--- config.mk ---
export PLATFORM = ihp-sg13g2
export DESIGN_NAME = wb_pipe_flat
export DESIGN_NICKNAME = d
export VERILOG_FILES = /design/src/rtl/wb_pipe_if.sv /design/src/rtl/wb_pipe.sv /design/src/flat_wrapper.sv
export SDC_FILE = /design/constraint.sdc
export NUM_CORES = 1
export LEC_CHECK = 0
export BUFFER_PORTS_ARGS = -buffer_cell sg13g2_buf_2
export CAP_MARGIN = 5
export CORE_MARGIN = 20
export CORE_UTILIZATION = 50
export CTS_CLUSTER_SIZE = 5
export DETAILED_ROUTE_END_ITERATION = 8
export HOLD_SLACK_MARGIN = 0.02
export PLACE_DENSITY = 0.83
export SLEW_MARGIN = 20
export SYNTH_ARGS = -nofsm -noshare
export SYNTH_HDL_FRONTEND = slang
export SYNTH_SLANG_ARGS = --single-unit
--- constraint.sdc ---
create_clock -name clk -period 1.3 [get_ports clk]
set_input_delay 0.13 -clock clk [delete_from_list [all_inputs] [get_ports clk]]
set_output_delay 0.13 -clock clk [all_outputs]
set_load 0.1 [all_outputs]
--- src/rtl/wb_pipe_if.sv ---
// Bundle of the MEM-side retire signals and the register-file write ports
// around the write-back stage.
interface wb_pipe_if #(
   parameter int WIDTH = 32,
   parameter int RADDR = 5
);
   logic             in_valid;
   logic             in_ready;
   logic [WIDTH-1:0] alu_out;
   logic [WIDTH-1:0] fpu_out;
   logic [WIDTH-1:0] bus_a;
   logic [WIDTH-1:0] fbus_a;
   logic [WIDTH-1:0] jal_out;
   logic [RADDR-1:0] rd;
   logic [RADDR-1:0] frd;
   logic             reg_wr;
   logic             freg_wr;
   logic             mem_to_reg;
   logic             mov_instr;
   logic             jal_ctrl;
   logic [1:0]       ld_size;
   logic             ld_signed;
   logic [1:0]       ld_addr_lo;
   logic             mem_rvalid;
   logic [WIDTH-1:0] mem_rdata;
   logic [WIDTH-1:0] busW;
   logic [WIDTH-1:0] fbusW;
   logic [RADDR-1:0] rw_addr;
   logic [RADDR-1:0] frw_addr;
   logic             rw_en;
   logic             frw_en;
   logic             wb_busy;

   modport master (
      output in_valid, alu_out, fpu_out, bus_a, fbus_a, jal_out, rd, frd,
             reg_wr, freg_wr, mem_to_reg, mov_instr, jal_ctrl, ld_size,
             ld_signed, ld_addr_lo, mem_rvalid, mem_rdata,
      input  in_ready, busW, fbusW, rw_addr, frw_addr, rw_en, frw_en, wb_busy
   );

   modport slave (
      input  in_valid, alu_out, fpu_out, bus_a, fbus_a, jal_out, rd, frd,
             reg_wr, freg_wr, mem_to_reg, mov_instr, jal_ctrl, ld_size,
             ld_signed, ld_addr_lo, mem_rvalid, mem_rdata,
      output in_ready, busW, fbusW, rw_addr, frw_addr, rw_en, frw_en, wb_busy
   );
endinterface

--- src/rtl/wb_pipe.sv ---
// Registered write-back stage: selects integer/FP write data, extracts
// sub-word loads (big-endian lanes) and stalls for late memory data.
//
//   state    | meaning
//   IDLE     | ready to accept; retires non-loads and loads with data present
//   WAIT_MEM | load accepted without data; holds its fields until mem_rvalid
module wb_pipe #(
   parameter int WIDTH = 32,
   parameter int RADDR = 5
) (
   input logic    clk,
   input logic    rst_n,
   wb_pipe_if.slave bus
);
   typedef enum logic {IDLE = 1'b0, WAIT_MEM = 1'b1} state_t;

   state_t           state, stateNext;
   logic             accept, fire, useLive;

   logic [WIDTH-1:0] holdJalOut, holdBusA, holdFbusA;
   logic [RADDR-1:0] holdRd, holdFrd;
   logic             holdRegWr, holdFregWr, holdMov, holdJal, holdSigned;
   logic [1:0]       holdSize, holdAddrLo;

   logic [WIDTH-1:0] curJalOut, curBusA, curFbusA;
   logic [RADDR-1:0] curRd, curFrd;
   logic             curRegWr, curFregWr, curMov, curJal, curMemToReg, curSigned;
   logic [1:0]       curSize, curAddrLo;

   logic [WIDTH-1:0] byteShift, halfShift, ldExt, intData, fpData;
   logic [7:0]       byteVal;
   logic [15:0]      halfVal;

   assign accept      = bus.in_valid && (state == IDLE);
   assign bus.in_ready = (state == IDLE);
   assign bus.wb_busy  = (state == WAIT_MEM);

   // In IDLE the live MEM inputs drive the result; in WAIT_MEM the held load does.
   assign useLive     = (state == IDLE);
   assign curJalOut   = useLive ? bus.jal_out    : holdJalOut;
   assign curBusA     = useLive ? bus.bus_a      : holdBusA;
   assign curFbusA    = useLive ? bus.fbus_a     : holdFbusA;
   assign curRd       = useLive ? bus.rd         : holdRd;
   assign curFrd      = useLive ? bus.frd        : holdFrd;
   assign curRegWr    = useLive ? bus.reg_wr     : holdRegWr;
   assign curFregWr   = useLive ? bus.freg_wr    : holdFregWr;
   assign curMov      = useLive ? bus.mov_instr  : holdMov;
   assign curJal      = useLive ? bus.jal_ctrl   : holdJal;
   assign curMemToReg = useLive ? bus.mem_to_reg : 1'b1;
   assign curSigned   = useLive ? bus.ld_signed  : holdSigned;
   assign curSize     = useLive ? bus.ld_size    : holdSize;
   assign curAddrLo   = useLive ? bus.ld_addr_lo : holdAddrLo;

   assign fire = accept ? (!bus.mem_to_reg || bus.mem_rvalid)
                        : ((state == WAIT_MEM) && bus.mem_rvalid);

   // Lane extraction: shift the selected lane up to the MSB end, then take the top bits.
   always_comb begin
      byteShift = bus.mem_rdata << {curAddrLo, 3'b000};
      halfShift = bus.mem_rdata << {curAddrLo[1], 4'b0000};
      byteVal   = byteShift[WIDTH-1 -: 8];
      halfVal   = halfShift[WIDTH-1 -: 16];
      case (curSize)
         2'b00:   ldExt = {{(WIDTH-8){curSigned & byteVal[7]}}, byteVal};
         2'b01:   ldExt = {{(WIDTH-16){curSigned & halfVal[15]}}, halfVal};
         default: ldExt = bus.mem_rdata;
      endcase
   end

   // Write-data priority for both register files.
   always_comb begin
      intData = bus.alu_out;
      if (curJal)           intData = curJalOut;
      else if (curMov)      intData = curFbusA;
      else if (curMemToReg) intData = ldExt;
      fpData = bus.fpu_out;
      if (curMov)           fpData = curBusA;
      else if (curMemToReg) fpData = bus.mem_rdata;
   end

   // Next-state logic.
   always_comb begin
      stateNext = state;
      case (state)
         IDLE:     if (accept && bus.mem_to_reg && !bus.mem_rvalid) stateNext = WAIT_MEM;
         WAIT_MEM: if (bus.mem_rvalid) stateNext = IDLE;
         default:  stateNext = IDLE;
      endcase
   end

   // State register.
   always_ff @(posedge clk or negedge rst_n) begin
      if (!rst_n) state <= IDLE;
      else        state <= stateNext;
   end

   // Capture the instruction fields on accept so a stalled load can finish later.
   always_ff @(posedge clk or negedge rst_n) begin
      if (!rst_n) begin
         holdJalOut <= '0;
         holdBusA   <= '0;
         holdFbusA  <= '0;
         holdRd     <= '0;
         holdFrd    <= '0;
         holdRegWr  <= 1'b0;
         holdFregWr <= 1'b0;
         holdMov    <= 1'b0;
         holdJal    <= 1'b0;
         holdSigned <= 1'b0;
         holdSize   <= 2'b00;
         holdAddrLo <= 2'b00;
      end else if (accept) begin
         holdJalOut <= bus.jal_out;
         holdBusA   <= bus.bus_a;
         holdFbusA  <= bus.fbus_a;
         holdRd     <= bus.rd;
         holdFrd    <= bus.frd;
         holdRegWr  <= bus.reg_wr;
         holdFregWr <= bus.freg_wr;
         holdMov    <= bus.mov_instr;
         holdJal    <= bus.jal_ctrl;
         holdSigned <= bus.ld_signed;
         holdSize   <= bus.ld_size;
         holdAddrLo <= bus.ld_addr_lo;
      end
   end

   // Register-file write ports; data/address hold between writes, strobes pulse once.
   always_ff @(posedge clk or negedge rst_n) begin
      if (!rst_n) begin
         bus.busW     <= '0;
         bus.fbusW    <= '0;
         bus.rw_addr  <= '0;
         bus.frw_addr <= '0;
         bus.rw_en    <= 1'b0;
         bus.frw_en   <= 1'b0;
      end else begin
         bus.rw_en  <= 1'b0;
         bus.frw_en <= 1'b0;
         if (fire) begin
            bus.busW     <= intData;
            bus.fbusW    <= fpData;
            bus.rw_addr  <= curRd;
            bus.frw_addr <= curFrd;
            bus.rw_en    <= curRegWr && (curRd != '0);
            bus.frw_en   <= curFregWr;
         end
      end
   end
endmodule

--- src/flat_wrapper.sv ---
// flat-port wrapper written by rule: the top's interface ports become plain ports
module wb_pipe_flat 
#(
   parameter int WIDTH = 32,
   parameter int RADDR = 5
)
  (clk, rst_n, bus_in_valid, bus_alu_out, bus_fpu_out, bus_bus_a, bus_fbus_a, bus_jal_out, bus_rd, bus_frd, bus_reg_wr, bus_freg_wr, bus_mem_to_reg, bus_mov_instr, bus_jal_ctrl, bus_ld_size, bus_ld_signed, bus_ld_addr_lo, bus_mem_rvalid, bus_mem_rdata, bus_in_ready, bus_busW, bus_fbusW, bus_rw_addr, bus_frw_addr, bus_rw_en, bus_frw_en, bus_wb_busy);
  wb_pipe_if #(.WIDTH(WIDTH), .RADDR(RADDR)) bus_i ();
  input logic clk;
  input logic rst_n;
  input wire logic [$bits(bus_i.in_valid)-1:0] bus_in_valid;
  input wire logic [$bits(bus_i.alu_out)-1:0] bus_alu_out;
  input wire logic [$bits(bus_i.fpu_out)-1:0] bus_fpu_out;
  input wire logic [$bits(bus_i.bus_a)-1:0] bus_bus_a;
  input wire logic [$bits(bus_i.fbus_a)-1:0] bus_fbus_a;
  input wire logic [$bits(bus_i.jal_out)-1:0] bus_jal_out;
  input wire logic [$bits(bus_i.rd)-1:0] bus_rd;
  input wire logic [$bits(bus_i.frd)-1:0] bus_frd;
  input wire logic [$bits(bus_i.reg_wr)-1:0] bus_reg_wr;
  input wire logic [$bits(bus_i.freg_wr)-1:0] bus_freg_wr;
  input wire logic [$bits(bus_i.mem_to_reg)-1:0] bus_mem_to_reg;
  input wire logic [$bits(bus_i.mov_instr)-1:0] bus_mov_instr;
  input wire logic [$bits(bus_i.jal_ctrl)-1:0] bus_jal_ctrl;
  input wire logic [$bits(bus_i.ld_size)-1:0] bus_ld_size;
  input wire logic [$bits(bus_i.ld_signed)-1:0] bus_ld_signed;
  input wire logic [$bits(bus_i.ld_addr_lo)-1:0] bus_ld_addr_lo;
  input wire logic [$bits(bus_i.mem_rvalid)-1:0] bus_mem_rvalid;
  input wire logic [$bits(bus_i.mem_rdata)-1:0] bus_mem_rdata;
  output wire logic [$bits(bus_i.in_ready)-1:0] bus_in_ready;
  output wire logic [$bits(bus_i.busW)-1:0] bus_busW;
  output wire logic [$bits(bus_i.fbusW)-1:0] bus_fbusW;
  output wire logic [$bits(bus_i.rw_addr)-1:0] bus_rw_addr;
  output wire logic [$bits(bus_i.frw_addr)-1:0] bus_frw_addr;
  output wire logic [$bits(bus_i.rw_en)-1:0] bus_rw_en;
  output wire logic [$bits(bus_i.frw_en)-1:0] bus_frw_en;
  output wire logic [$bits(bus_i.wb_busy)-1:0] bus_wb_busy;
  assign bus_i.in_valid = bus_in_valid;
  assign bus_i.alu_out = bus_alu_out;
  assign bus_i.fpu_out = bus_fpu_out;
  assign bus_i.bus_a = bus_bus_a;
  assign bus_i.fbus_a = bus_fbus_a;
  assign bus_i.jal_out = bus_jal_out;
  assign bus_i.rd = bus_rd;
  assign bus_i.frd = bus_frd;
  assign bus_i.reg_wr = bus_reg_wr;
  assign bus_i.freg_wr = bus_freg_wr;
  assign bus_i.mem_to_reg = bus_mem_to_reg;
  assign bus_i.mov_instr = bus_mov_instr;
  assign bus_i.jal_ctrl = bus_jal_ctrl;
  assign bus_i.ld_size = bus_ld_size;
  assign bus_i.ld_signed = bus_ld_signed;
  assign bus_i.ld_addr_lo = bus_ld_addr_lo;
  assign bus_i.mem_rvalid = bus_mem_rvalid;
  assign bus_i.mem_rdata = bus_mem_rdata;
  assign bus_in_ready = bus_i.in_ready;
  assign bus_busW = bus_i.busW;
  assign bus_fbusW = bus_i.fbusW;
  assign bus_rw_addr = bus_i.rw_addr;
  assign bus_frw_addr = bus_i.frw_addr;
  assign bus_rw_en = bus_i.rw_en;
  assign bus_frw_en = bus_i.frw_en;
  assign bus_wb_busy = bus_i.wb_busy;
  wb_pipe #(.WIDTH(WIDTH), .RADDR(RADDR)) u_core (.clk(clk), .rst_n(rst_n), .bus(bus_i));
endmodule
==> impl_results.rst <==
.. list-table::
   :header-rows: 1

   * - Metric
     - Value
   * - Vias in the first global route
     - 11900
   * - Final worst-path setup slack
     - -0.131 ns
   * - Number of detailed-routing iterations run before antenna repair
     - 5
   * - Launch instance of the worst register-to-register path
     - u_core.bus.wb_busy
   * - Post-Syn Instances
     - 1162
   * - Count of H-tree levels built during CTS
     - 5
   * - Instance area at placement
     - 24100 sq um
   * - Final worst path period need
     - 1.43 ns
   * - Final-report hold violation count
     - 0
   * - Register bit count reported by yosys
     - 192
   * - DR DRC count
     - 0
   * - Number of clock sinks seen by CTS
     - 192
   * - Post-route cell area
     - 29400 sq um
   * - Weighted congestion at the end of routability-driven global placement
     - 0.623
   * - Maximum number of pins on one net before global-route repair
     - 17
   * - Pwr Total
     - 0.0206 W
   * - Post-Syn Area per Cell
     - 16.9 sq um
   * - Vias
     - 12500
   * - Worst IR Drop VDD
     - 28.4 mV
   * - Category of the critical setup timing path
     - reg -> reg
   * - Fmax
     - 699 MHz
   * - Proportion of layout cells with a drive suffix above 1
     - 32.0%
   * - Period utilization
     - 110%
   * - Leakage component of the power
     - 876 nW
   * - Die Height
     - 238 um
   * - Worst setup slack after placement
     - -0.220 ns
   * - Starting DRT DRC Count
     - 1275
   * - Area fraction of the dominant cell type after synthesis
     - 47.9%
   * - Worst Setup Start Kind
     - flop
   * - Yosys top cell by area
     - dfrbpq_1
   * - CTS clock-pin slew for the worst setup and hold paths
     - 0.03 ns
   * - Result of the run
     - finished, violations left
   * - Minimum setup slack among reg-to-reg paths
     - -0.13 ns
   * - Tap cell count
     - 0
   * - Via density per instance
     - 6.88
   * - Unrepaired setup endpoints after global routing
     - true
   * - Max-fanout violation count
     - 1
   * - Site Rows
     - 51
   * - Worst slew pin tran
     - 0.446 ns
   * - Top Ports
     - 294
   * - Maxcap violations
     - 0
   * - TritonCTS Buffers
     - 49
   * - NetSw
     - 0.00576 W
   * - Min-Delay Path Depth
     - 5
   * - Switching share of power
     - 28.0%
   * - Number of cells traversed by the worst register-to-register path
     - 8
   * - Destination of the worst register-to-register timing path
     - u_core.bus.busW[13]
   * - Top cells by area, synth
     - dfrbpq_1 (48%), mux2_1 (15%), o21ai_1 (5.0%)
   * - GRT Resource Usage Total
     - 14.5%
   * - Fraction of power consumed by the clock network
     - 27.2%
   * - Remaining antenna violation count
     - 0
   * - Cell variety after synth
     - 29
   * - Comb pwr share
     - 26.3%
   * - Min-Delay Path Class
     - in -> reg
   * - PortBufs
     - 293
   * - Final nets
     - 2031
   * - Headroom to the max-slew limit
     - 82.2%
   * - Deepest clock path buffer count
     - 3
   * - Fin. max-slew vios
     - 0
   * - Initial core utilization
     - 51.5%
   * - Count of inserted antenna diode cells
     - 0
   * - Syn_nets
     - 1378
   * - First-pass GRT wire length
     - 93.3 mm
   * - Part of the power in registers
     - 46.4%
   * - Critical path destination
     - u_core.bus.busW[13]
   * - Core Footprint
     - 38100 sq um
   * - Data arrival time at the worst-slack endpoint
     - 1.69 ns
   * - Endpoint type of the worst setup path
     - flop
   * - Share of the yosys chip area belonging to registers
     - 47.9%
   * - Layout Skew
     - 0.00867 ns
   * - Min Hold Slack
     - 0.0425 ns
   * - Crit-path max FO
     - 7
   * - Warning count from the yosys run
     - 1
   * - Detailed-route wire length
     - 69.1 mm
   * - Worst skew pair latency
     - 0.38 ns
   * - Syn Std Cell Area
     - 19600 sq um
   * - Crit path required time
     - 1.56 ns
   * - Violations in the final reports
     - max-fanout violations, negative setup slack
   * - Post-Place Cells
     - 1588
   * - Clock tree from TritonCTS
     - done
   * - Antenna violations before repair
     - 0
   * - Layout Cells excl Fill
     - 1814
   * - Power density cells
     - 699 nW/um^2
   * - Setup crit start
     - u_core.bus.wb_busy
   * - Setup-violating endpoint count in the final report
     - 34
   * - Avg WL per Cell
     - 38.1 um
   * - Layout-stage area growth over the synthesis result
     - 49.6%
   * - Clock tree root driver cell
     - buf_8
   * - Overall die area
     - 56800 sq um
   * - Half-perimeter wire length of the detailed placement result
     - 46.5 mm
   * - Total grt overflow
     - 0
   * - Die X-Extent
     - 238 um
   * - Cell internal pwr
     - 0.0148 W
   * - Final-layout fill cell count
     - 1372
==> timing repair <==
action                                  4_1_cts  5_1_grt
hold buffers                                121        4
setup buffers                                20       37
pin swaps                                    21       54
resized for setup                            60      137
endpoints found under the setup margin       68       72
endpoints found under the hold margin       131        4
==> cells in the mapped netlist (all sizes together) <==
cell type	n
a21o	2
a21oi	105
a221oi	14
a22oi	35
and2	35
and3	1
and4	1
buf	103
dfrbpq	192
inv	11
mux2	164
nand2	128
nand2b	17
nand3	79
nand3b	1
nor2	61
nor2b	5
nor3	12
nor4	19
o21ai	108
or2	43
or3	26
==> worst min path at each step <==
stage                                       from                endpoint  slack [ns]
after floorplan                            rst_n      u_core.bus.busW[0]        0.23
after global placement     u_core.bus.rw_addr[4]   u_core.bus.rw_addr[4]        0.27
after detailed placement  u_core.bus.frw_addr[0]  u_core.bus.frw_addr[0]        0.28
after CTS                      bus_mem_rdata[20]      u_core.bus.busW[4]        0.02
after global routing              bus_fpu_out[2]     u_core.bus.fbusW[2]        0.02
final                            bus_fpu_out[29]    u_core.bus.fbusW[29]        0.04
==> sequential cells by signal, summed over array words and instances, names as in the netlist, 2 cells and up <==
| register | flops |
|---|---|
| u_core.holdRd | 5 |
| u_core.holdSize | 2 |
| u_core.holdFrd | 5 |
| u_core.bus.frw_addr | 5 |
| u_core.holdFbusA | 32 |
| u_core.bus.busW | 32 |
| u_core.holdBusA | 32 |
| u_core.bus.rw_addr | 5 |
| u_core.bus.fbusW | 32 |
| u_core.holdAddrLo | 2 |
| u_core.holdJalOut | 32 |
==> worst max-delay path, stage by stage, from the launching register on <==
cell	delay, ns
dfrbpq_2	0.24
buf_8	0.10
nand2b_1	0.07
a21oi_1	0.08
o21ai_1	0.09
buf_4	0.11
a221oi_1	0.40
a21oi_2	0.14
nand2b_1	0.09
==> final cells by class <==
class | count | area, sq um | area share, %
clock buffer | 50 | 1510 | 5.14
inverter | 11 | 65.3 | 0.222
timing repair buffer | 705 | 8720 | 29.7
multi-input combinational | 856 | 9690 | 33.0
sequential | 192 | 9410 | 32.0
==> per-layer routing <==
metal / up-vias / track usage (%) / routed length [um]
Metal4: 25 / 1.68 / 7330
Metal2: 5931 / 35.5 / 33000
Metal1: 5563 / - / -
Metal3: 963 / 22.3 / 28600
Metal5: - / 0 / 110
==> stage by stage <==
stage	util (%)	setup TNS [ns]
final	77.1	-2.06
after detailed placement	63.1	-4.64
after global routing	77.1	-4.20
after floorplan	-	-5.32
after global placement	63.1	-1.81
after CTS	73.7	-0.469
==> cell families (layout without fill, tap and decap cells) <==
| kind of cell | count (synthesis) | after routing | synth area share [%] |
|---|---|---|---|
| AOI/OAI and AO/OA | 264 | 264 | 13.0 |
| muxes | 164 | 164 | 15.1 |
| and+or+nand+nor | 428 | 428 | 19.3 |
| buffers and inverters | 114 | 766 | 4.70 |
| DFF | 192 | 192 | 47.9 |
==> power groups by stage <==
stage	combinational [W]	sequential [W]	clock, W
3_5_place_dp	0.00459	0.00953	0
5_1_grt	0.00562	0.00960	0.00579
4_1_cts	0.00494	0.00947	0.00552
3_3_place_gp	0.00450	0.00950	0
6_report	0.00541	0.00955	0.00559
2_1_floorplan	0.00153	0.0110	0
==> cells in the final DEF (no fill, tap or decap), types with 5 or more instances in the layout <==
cell,Yosys,routed
nor4_2,10,16
or3_1,26,25
dlygate4sd3_1,0,125
nor2_2,1,7
buf_16,1,37
inv_1,11,10
nor2_1,60,54
mux2_1,164,163
o21ai_1,108,108
a22oi_1,35,35
buf_4,2,20
buf_2,8,344
nand3_1,79,79
buf_1,89,141
buf_8,3,88
or2_1,43,42
nand2_1,128,97
nand2_2,0,31
nor3_1,12,5
and2_1,35,34
nand2b_1,17,16
a21oi_2,1,20
nor3_2,0,7
dfrbpq_1,192,191
a221oi_1,14,14
a21oi_1,104,85
No activity file was read; power rests on OpenSTA's default activity.
